**config.mk**
```make
export PLATFORM = asap7
export DESIGN_NAME = vfpu_mult_arb
export DESIGN_NICKNAME = d
export VERILOG_FILES = /design/src/rtl/hwpe_ctrl_vfpu_package.sv /design/src/rtl/vfpu_rr_arbiter.sv /design/src/rtl/vfpu_mult_arb.sv
export SDC_FILE = /design/constraint.sdc
export NUM_CORES = 1
export LEC_CHECK = 0
export BUFFER_PORTS_ARGS = -buffer_cell BUFx3_ASAP7_75t_R
export CAP_MARGIN = 5
export CORE_UTILIZATION = 39
export CORNER = TC
export CTS_CLUSTER_SIZE = 30
export DETAILED_ROUTE_END_ITERATION = 10
export PLACE_DENSITY_LB_ADDON = 0.12
export SYNTH_ARGS = -nofsm -noshare
export SYNTH_HDL_FRONTEND = slang
export SYNTH_SLANG_ARGS = --single-unit
```
**constraint.sdc**
```tcl
# times in ps, capacitances in fF
create_clock -name clk_i -period 570 [get_ports clk_i]
set_input_delay 85.5 -clock clk_i [delete_from_list [all_inputs] [get_ports clk_i]]
set_output_delay 85.5 -clock clk_i [all_outputs]
set_load 5 [all_outputs]
```
**src/rtl/hwpe_ctrl_vfpu_package.sv**
```systemverilog
// Shared floating-point field widths and the result-pipeline stage record
// for the vector FPU multiplier front end.
package hwpe_ctrl_vfpu_package;

    localparam int unsigned FP_WIDTH              = 32;
    localparam int unsigned FP_EXP_WIDTH          = 8;
    localparam int unsigned FP_MANT_WIDTH         = 23;
    localparam int unsigned FP_EXP_PRENORM_WIDTH  = 10;
    localparam int unsigned FP_MANT_PRENORM_WIDTH = 48;
    // Wide enough for the largest supported requester count (8).
    localparam int unsigned VFPU_ID_WIDTH         = 3;

    typedef struct packed {
        logic                             valid;
        logic [VFPU_ID_WIDTH-1:0]         id;
        logic                             sign;
        logic [FP_EXP_PRENORM_WIDTH-1:0]  exp;
        logic [FP_MANT_PRENORM_WIDTH-1:0] mant;
    } vfpu_mult_stage_t;

    // Mantissa with the implied leading bit; denormals (exponent 0) get 0.
    function automatic logic [FP_MANT_WIDTH:0] fp_mant_ext(input logic [FP_WIDTH-1:0] op);
        return {(op[FP_WIDTH-2 -: FP_EXP_WIDTH] != {FP_EXP_WIDTH{1'b0}}), op[FP_MANT_WIDTH-1:0]};
    endfunction

endpackage

```
**src/rtl/vfpu_rr_arbiter.sv**
```systemverilog
// Round-robin requester selection: the search begins one past the last
// granted index and wraps, producing a one-hot grant plus its index.
module vfpu_rr_arbiter #(
    parameter  int unsigned NB_REQ = 4,
    localparam int unsigned IDX_W  = $clog2(NB_REQ)
) (
    input  logic [NB_REQ-1:0] req_i,
    input  logic [IDX_W-1:0]  ptr_i,
    output logic [NB_REQ-1:0] grant_o,
    output logic [IDX_W-1:0]  idx_o,
    output logic              valid_o
);

    logic [IDX_W-1:0] cand_s;
    logic             found_s;

    // First requesting index in the rotated order wins.
    always_comb begin
        grant_o = {NB_REQ{1'b0}};
        idx_o   = {IDX_W{1'b0}};
        valid_o = 1'b0;
        cand_s  = {IDX_W{1'b0}};
        found_s = 1'b0;
        for (int off = 1; off <= int'(NB_REQ); off++) begin
            cand_s          = IDX_W'((int'(ptr_i) + off) % int'(NB_REQ));
            found_s         = req_i[cand_s] & ~valid_o;
            grant_o[cand_s] = grant_o[cand_s] | found_s;
            idx_o           = found_s ? cand_s : idx_o;
            valid_o         = valid_o | found_s;
        end
    end

endmodule

```
**src/rtl/vfpu_mult_arb.sv**
```systemverilog
// Arbitrates several requesters onto one external FP multiplier and carries
// the prenormalised products through an in-order, stallable result pipeline.
module vfpu_mult_arb
    import hwpe_ctrl_vfpu_package::*;
#(
    parameter  int unsigned NB_REQ     = 4,
    parameter  int unsigned PIPE_DEPTH = 2,
    localparam int unsigned IDX_W      = $clog2(NB_REQ)
) (
    input  logic                                    clk_i,
    input  logic                                    rst_i,
    input  logic                                    clear_i,
    input  logic [NB_REQ-1:0]                       req_valid_i,
    output logic [NB_REQ-1:0]                       req_ready_o,
    input  logic [NB_REQ-1:0][FP_WIDTH-1:0]         req_opa_i,
    input  logic [NB_REQ-1:0][FP_WIDTH-1:0]         req_opb_i,
    output logic                                    mul_signa_o,
    output logic                                    mul_signb_o,
    output logic [FP_EXP_WIDTH-1:0]                 mul_expa_o,
    output logic [FP_EXP_WIDTH-1:0]                 mul_expb_o,
    output logic [FP_MANT_WIDTH:0]                  mul_manta_o,
    output logic [FP_MANT_WIDTH:0]                  mul_mantb_o,
    output logic                                    mul_opready_o,
    input  logic                                    mul_sign_i,
    input  logic signed [FP_EXP_PRENORM_WIDTH-1:0]  mul_exp_i,
    input  logic [FP_MANT_PRENORM_WIDTH-1:0]        mul_mant_i,
    input  logic                                    mul_done_i,
    output logic                                    res_valid_o,
    output logic [IDX_W-1:0]                        res_id_o,
    output logic                                    res_sign_o,
    output logic signed [FP_EXP_PRENORM_WIDTH-1:0]  res_exp_o,
    output logic [FP_MANT_PRENORM_WIDTH-1:0]        res_mant_o,
    input  logic                                    res_ready_i,
    output logic                                    busy_o
);

    logic [IDX_W-1:0]  ptr_r;
    logic [NB_REQ-1:0] grant_s;
    logic [IDX_W-1:0]  grant_idx_s;
    logic              grant_valid_s;
    logic              stall_s;
    logic              transfer_s;
    logic              busy_s;
    logic [FP_WIDTH-1:0] opa_s;
    logic [FP_WIDTH-1:0] opb_s;
    vfpu_mult_stage_t  stage_in_s;
    vfpu_mult_stage_t  stage_r [PIPE_DEPTH];

    vfpu_rr_arbiter #(
        .NB_REQ (NB_REQ)
    ) i_arbiter (
        .req_i   (req_valid_i),
        .ptr_i   (ptr_r),
        .grant_o (grant_s),
        .idx_o   (grant_idx_s),
        .valid_o (grant_valid_s)
    );

    assign stall_s = stage_r[PIPE_DEPTH-1].valid & ~res_ready_i;

    // Clear and reset both suppress the grant so no requester sees a phantom handshake.
    assign req_ready_o   = grant_s & {NB_REQ{grant_valid_s & ~stall_s & ~clear_i & ~rst_i}};
    assign transfer_s    = |(req_valid_i & req_ready_o);
    assign mul_opready_o = transfer_s;

    assign opa_s       = req_opa_i[grant_idx_s];
    assign opb_s       = req_opb_i[grant_idx_s];
    assign mul_signa_o = opa_s[FP_WIDTH-1];
    assign mul_signb_o = opb_s[FP_WIDTH-1];
    assign mul_expa_o  = opa_s[FP_WIDTH-2 -: FP_EXP_WIDTH];
    assign mul_expb_o  = opb_s[FP_WIDTH-2 -: FP_EXP_WIDTH];
    assign mul_manta_o = fp_mant_ext(opa_s);
    assign mul_mantb_o = fp_mant_ext(opb_s);

    assign stage_in_s.valid = mul_done_i;
    assign stage_in_s.id    = VFPU_ID_WIDTH'(grant_idx_s);
    assign stage_in_s.sign  = mul_sign_i;
    assign stage_in_s.exp   = mul_exp_i;
    assign stage_in_s.mant  = mul_mant_i;

    // Round-robin pointer: moves only on a completed transfer.
    always_ff @(posedge clk_i or posedge rst_i) begin
        if (rst_i) begin
            ptr_r <= IDX_W'(NB_REQ - 1);
        end else if (clear_i) begin
            ptr_r <= IDX_W'(NB_REQ - 1);
        end else if (transfer_s) begin
            ptr_r <= grant_idx_s;
        end
    end

    // Result pipeline: whole pipe advances together and freezes under stall.
    always_ff @(posedge clk_i or posedge rst_i) begin
        if (rst_i) begin
            for (int i = 0; i < int'(PIPE_DEPTH); i++) begin
                stage_r[i] <= '0;
            end
        end else if (clear_i) begin
            for (int i = 0; i < int'(PIPE_DEPTH); i++) begin
                stage_r[i] <= '0;
            end
        end else if (!stall_s) begin
            stage_r[0] <= stage_in_s;
            for (int i = 1; i < int'(PIPE_DEPTH); i++) begin
                stage_r[i] <= stage_r[i-1];
            end
        end
    end

    // Busy whenever any stage holds a live operation.
    always_comb begin
        busy_s = 1'b0;
        for (int i = 0; i < int'(PIPE_DEPTH); i++) begin
            busy_s = busy_s | stage_r[i].valid;
        end
    end

    assign busy_o      = busy_s;
    assign res_valid_o = stage_r[PIPE_DEPTH-1].valid;
    assign res_id_o    = stage_r[PIPE_DEPTH-1].id[IDX_W-1:0];
    assign res_sign_o  = stage_r[PIPE_DEPTH-1].sign;
    assign res_exp_o   = stage_r[PIPE_DEPTH-1].exp;
    assign res_mant_o  = stage_r[PIPE_DEPTH-1].mant;

endmodule

```
# --- Word-level counts from Yosys, hierarchy flattened ---
# Index checks and enable logic that the tools add are counted.
totals:
  regBits: 127
  inputBits: 324
  word_cells: 97
classes:
  add_sub_neg: 4
  order_cmp: 9
  eq_ne: 1
  mux: 39
  bitwise: 25
  reduce_logical: 8
op_table:
  columns: ["operator", "n"]
  rows:
  - ["2-to-1 mux 126 bit", 2]
  - ["binary-select mux 32 bit (select 2 bit)", 2]
  - ["2-to-1 mux 32 bit", 2]
  - ["binary-select mux 1 bit (select 2 bit)", 8]
  - ["nonzero test 8 bit", 2]
  - ["< comparator 2 x 3 -> 1 bit, second input constant", 5]
  - ["AND 4 bit", 3]
  - ["bitwise mux 4 bit", 3]
  - ["2-to-1 mux 1 bit", 12]
  - ["2-to-1 mux 2 bit", 6]
  - ["demux 1 bit (select 2 bit)", 4]
  - [">= comparator 2 x 1 -> 1 bit, second input constant", 4]
  - ["bitwise OR 1 bit", 8]
  - ["AND 1 bit", 7]
  - ["inverter 1 bit", 7]
  - ["adder 2 x 1 -> 2 bit, second input constant", 2]
  - ["adder 2 bit, second input constant", 2]
  - ["logical AND 1 bit", 4]
  - ["OR reduction 4 bit", 1]
  - ["!= test 2 bit, second input constant", 1]
  - ["nonzero test 2 bit", 1]

# --- Depth between registers and ports, before layout ---
logic_depth:
  ltp_word: 23
  depth_mapped: 10

# --- Modules after synthesis ---
# Synthesis repeated with hierarchy kept, for this count alone.
hier_totals:
  hier_cells: 970
  hier_area_um2: 121.626
by_module_without_submodules:
  columns: ["module", "instances", "cells_per_inst", "area_each_um2", "seq_area_each_um2"]
  rows:
  - ["vfpu_mult_arb", 1, 937, 118.244, 47.764]
  - ["vfpu_rr_arbiter", 1, 33, 3.383, 0.000]

# --- Least setup slack after synthesis ---
# Ideal clock, no wire load.
synth_path:
  path_kind: "input to output"
  startpoint: "input port req_valid_i[1]"
  endpoint: "output port mul_mantb_o[23]"
  arrival_ps: 365.2
  required_time_ps: 484.5
  setup_slack_ps: 119.3
  cell_stages: 7
  path_buffers: 2
  cell_sequence: "BUFx4f AND2x2 AOI221x1 BUFx2 AND3x1 OR4x1 OR5x1"
synth_between:
  elab_chain_cells: 14
  word_cells_on_any_way: 23
  classes_between: "mux: 14; bitwise: 8; reduce/logical: 1"
synth_rtl:
  columns: ["item", "line_no", "rtl"]
  rows:
  - ["from (decl)", "vfpu_mult_arb.sv:13", "input logic [NB_REQ-1:0] req_valid_i,"]
  - ["binary-select mux 1 bit (select 2 bit)", "vfpu_rr_arbiter.sv:26", "found_s = req_i[cand_s] & ~valid_o;"]
  - ["2-to-1 mux 1 bit (not written as such)", "vfpu_rr_arbiter.sv:26", null]
  - ["inverter 1 bit", "vfpu_rr_arbiter.sv:26", null]
  - ["AND 1 bit", "vfpu_rr_arbiter.sv:26", null]
  - ["bitwise OR 1 bit", "vfpu_rr_arbiter.sv:29", "valid_o = valid_o | found_s;"]
  - ["inverter 1 bit", "vfpu_rr_arbiter.sv:26", null]
  - ["AND 1 bit", "vfpu_rr_arbiter.sv:26", null]
  - ["bitwise OR 1 bit", "vfpu_rr_arbiter.sv:29", null]
  - ["inverter 1 bit", "vfpu_rr_arbiter.sv:26", null]
  - ["AND 1 bit", "vfpu_rr_arbiter.sv:26", null]
  - ["2-to-1 mux 2 bit *", "vfpu_rr_arbiter.sv:28", "idx_o = found_s ? cand_s : idx_o;"]
  - ["binary-select mux 32 bit (select 2 bit) *", "vfpu_mult_arb.sv:67", "assign opb_s = req_opb_i[grant_idx_s];"]
  - ["2-to-1 mux 32 bit (not written as such) *", "vfpu_mult_arb.sv:67", null]
  - ["via mul_expb_o[1]", "vfpu_mult_arb.sv:20", "output logic [FP_EXP_WIDTH-1:0] mul_expb_o,"]
  - ["nonzero test 8 bit *", "hwpe_ctrl_vfpu_package.sv:23", "return {(op[FP_WIDTH-2 -: FP_EXP_WIDTH] != {FP_EXP_WIDTH{1'b0}}), op[FP_MANT_WIDTH-1:0]};"]
  - ["to (decl)", "vfpu_mult_arb.sv:22", "output logic [FP_MANT_WIDTH:0] mul_mantb_o,"]
# Mark *: on every way through the listed nets, which the timed path passes. The rest lies on a longest branch. The select of a mux whose other input is x is not followed.

# --- Worst setup path after layout ---
layout_path:
  startpoint: "register ptr_r[0]"
  endpoint: "output port mul_manta_o[6]"
layout_between:
  elab_chain_cells: 14
  word_cells_on_any_way: 26
  classes_between: "add/sub: 4; mux: 14; bitwise: 8"
layout_rtl:
  columns: ["item", "line_no", "rtl"]
  rows:
  - ["from (decl)", "vfpu_mult_arb.sv:37", "logic [IDX_W-1:0] ptr_r;"]
  - ["from (signal assigned)", "vfpu_mult_arb.sv:84", "ptr_r <= IDX_W'(NB_REQ - 1);"]
  - ["from (signal assigned)", "vfpu_mult_arb.sv:86", "ptr_r <= IDX_W'(NB_REQ - 1);"]
  - ["from (signal assigned)", "vfpu_mult_arb.sv:88", "ptr_r <= grant_idx_s;"]
  - ["adder 2 x 1 -> 2 bit", "vfpu_rr_arbiter.sv:25", "cand_s = IDX_W'((int'(ptr_i) + off) % int'(NB_REQ));"]
  - ["binary-select mux 1 bit (select 2 bit)", "vfpu_rr_arbiter.sv:26", null]
  - ["2-to-1 mux 1 bit (not written as such)", "vfpu_rr_arbiter.sv:26", null]
  - ["inverter 1 bit", "vfpu_rr_arbiter.sv:26", null]
  - ["AND 1 bit", "vfpu_rr_arbiter.sv:26", null]
  - ["bitwise OR 1 bit", "vfpu_rr_arbiter.sv:29", null]
  - ["inverter 1 bit", "vfpu_rr_arbiter.sv:26", null]
  - ["AND 1 bit", "vfpu_rr_arbiter.sv:26", null]
  - ["bitwise OR 1 bit", "vfpu_rr_arbiter.sv:29", null]
  - ["inverter 1 bit", "vfpu_rr_arbiter.sv:26", null]
  - ["AND 1 bit", "vfpu_rr_arbiter.sv:26", null]
  - ["2-to-1 mux 2 bit *", "vfpu_rr_arbiter.sv:28", null]
  - ["binary-select mux 32 bit (select 2 bit) *", "vfpu_mult_arb.sv:66", "assign opa_s = req_opa_i[grant_idx_s];"]
  - ["2-to-1 mux 32 bit (not written as such) *", "vfpu_mult_arb.sv:66", null]
  - ["to (decl)", "vfpu_mult_arb.sv:21", "output logic [FP_MANT_WIDTH:0] mul_manta_o,"]
# Mark *: on every way between the ends. The rest lies on a longest branch, timed or not. The select of a mux whose other input is x is not followed.

==> impl_metrics.json <==
{
  "worst_slew_pin_slew_ps": 231,
  "reg2reg_depth": 4,
  "fin_skew_ps": 5.28,
  "outcome": "finished, final reports clean",
  "fmax_ghz": 1.82,
  "cap_viol_max_count": 0,
  "grt_usage_pct": 11.6,
  "grt_pass1_wl_mm": 5.52,
  "fin_cells": 1578,
  "rows": 64,
  "switching_share_pct": 37.7,
  "critPathArrivalTime_ps": 465,
  "rrSetupSlack_ps": 233,
  "dieWidth_um": 19.5,
  "dpl_worst_slack_ps": 67.8,
  "finalHoldViolations": 0,
  "p_switching_mw": 0.336,
  "cts.clk_slew.worst_paths_ps": 15,
  "slew_headroom_pct": 27.7,
  "avgSynthCellArea_um2": 0.126,
  "drtIter0Drc": 222,
  "synthesis.area_um2": 120,
  "r2r-end": "stage_r[107]",
  "clk_path_buf_depth": 2,
  "htree_levels": 4,
  "routed_via_density": 6.64,
  "area_delta_synth_final_pct": 39.1,
  "port_buffers": 457,
  "synth_area_leaders": "DFFASRHQNx1 (40%), AND2x2 (14%), AO22x1 (13%), BUFx2 (7.5%), OA21x2 (6.6%)",
  "start_util_pct": 39.7,
  "gp_congestion": 0.616,
  "power_per_cell_area_nw_per_um2": 5340,
  "cp_max_fo": 41,
  "crit_type": "flip-flop to output pin",
  "yosysWarnings": 1,
  "ys_seq_area_share_pct": 39.8,
  "synth_top_cell_by_area": "DFFASRHQNx1",
  "whs_path_depth": 2,
  "end_kind": "output pin",
  "final_common_cell": "BUFx3",
  "power.total_mw": 0.891,
  "finalWorstSetupSlack_ps": 19.7,
  "fin_area_um2": 167,
  "mostFrequentLayoutCells": "BUFx3 (467), AND2x2 (194), INVx1 (127)",
  "grt_overflow_total": 0,
  "slew_violations": 0,
  "wirelength_mm": 3.75,
  "insertedDiodeCount": 0,
  "root_buffer": "BUFx4",
  "hold_end": "res_valid_o",
  "r2r_start": "res_valid_o",
  "layout-drive-gt1-share_pct": 55.2,
  "grt_max_degree": 103,
  "power_frac_clock_pct": 30.3,
  "hold_ws_ps": 17.2,
  "min_from": "clear_i",
  "cp-start-kind": "flip-flop",
  "detail_route.wl_per_cell_um": 2.38,
  "max-vdd-ir-drop_mv": 1.84,
  "core_um2": 302,
  "fin_setup_tns_ps": 0,
  "numCtsBuffers": 17,
  "finalCritPeriodShare_pct": 96.5,
  "clkLatencyLatePin_ps": 84,
  "seq_power_share_pct": 22.1,
  "critPathRequiredTime_ps": 485,
  "hp-class": "primary input to flip-flop",
  "min_period_ps": 550,
  "die_y_um": 19.5,
  "cts_tree": "built",
  "syn_inst": 950,
  "cts.sinks": 126,
  "route.detailed.drc": 0,
  "dp_hpwl_mm": 2.90,
  "vias": 10500,
  "ioPinCount": 458,
  "ant_nets": 0,
  "grt_pass1_vias": 9809,
  "netlist.area_leader.share_pct": 39.8,
  "post-route-util_pct": 55.2,
  "p_int_mw": 0.555,
  "firstDrtPassIters": 6,
  "synth.distinct_cells": 25,
  "placed_area_um2": 161,
  "finalSetupViolCount": 0,
  "combPwrFrac_pct": 47.5,
  "rsz0062_at_grt": "false",
  "p_leak_nw": 132,
  "die_area_um2": 382,
  "dp_cells": 1540,
  "final_nets": 1761,
  "ys_seq_elements": 126
}
==> power groups by stage <==
stage	sequential, mW	clock [mW]	combinational, mW
floorplan	0.201	0	0.298
global placement	0.201	0	0.420
detailed placement	0.201	0	0.421
CTS	0.197	0.273	0.424
global route	0.198	0.282	0.440
finish	0.197	0.270	0.424
==> logic make-up after synthesis <==
kind of cell,Yosys count,share of synthesized area (%)
compound gates,262,25.2
buf+inv,261,12.9
simple gates,300,22.1
other cells,1,0.0365
flops,126,39.8
==> cells in the mapped netlist <==
master / count
AND4x1: 1
OR2x2: 16
INVx1: 128
TIEHIx1: 1
AOI211x1: 2
OR3x1: 52
BUFx3: 7
AO221x1: 1
AO21x1: 49
AOI221x1: 2
OA21x2: 78
OA211x2: 2
OAI21x1: 1
AO22x1: 119
OR4x1: 10
BUFx4f: 2
OAI22x1: 5
OR5x1: 2
AND3x1: 17
AOI21x1: 3
DFFASRHQNx1: 126
NAND2x1: 2
NOR2x1: 6
AND2x2: 194
BUFx2: 124
==> worst max-delay path, stage by stage, from the launching register on <==
cell and delay [ps]:
DFFASRHQNx1 82, AND2x2 42, AOI211x1 34, OAI21x1 26, BUFx6f 34, BUFx6f 42, AND2x2 26, OR3x1 29
OA21x2 21, BUFx3 25
==> how the worst max path moves through the flow <==
stage | depth (start not counted) | slack [ps] | start | endpoint
floorplan | 1 | 3 | rst_i | ptr_r[0]
finish | 9 | 20 | ptr_r[0] | mul_manta_o[6]
detailed placement | 8 | 68 | req_valid_i[3] | mul_manta_o[23]
CTS | 7 | 0.4 | ptr_r[0] | mul_manta_o[23]
global placement | 8 | 69 | req_valid_i[3] | mul_manta_o[23]
global route | 9 | 10 | ptr_r[0] | mul_manta_o[6]
==> routing by layer <==
| metal | global-route usage [%] | wire, um | up-vias |
|---|---|---|---|
| M1 | - | - | 3946 |
| M2 | 24.4 | 1300 | 5412 |
| M3 | 19.1 | 1510 | 818 |
| M4 | 7.53 | 559 | 290 |
| M5 | 7.17 | 370 | 4 |
| M6 | 0.165 | 5 | 6 |
| M7 | 0.0736 | 5 | - |
==> flip-flops by register name, summed over array words and instances, names as in the netlist <==
| register | flops |
|---|---|
| stage_r | 62 |
| res_mant_o | 48 |
| res_exp_o | 10 |
| ptr_r | 2 |
| res_sign_o | 1 |
| res_valid_o | 1 |
| res_id_o | 2 |
==> cell type report <==
cell class,instances,area [um^2]
clock buffer,19,3.75
clock inverter,13,1.69
fill,1690,135
inverter,128,5.63
multi-input combinational,564,56.9
sequential,126,47.8
tap,128,3.73
tie,126,5.51
timing repair buffer,474,41.9
==> what timing repair did <==
action                                  CTS  global route
endpoints found under the setup margin   33            35
cloned                                    1             1
gates resized for setup                   0             1
setup buffers                             2             2
pin swaps                                 2             2
hold buffers                              0             0
No activity file was read; power rests on OpenSTA's default activity.
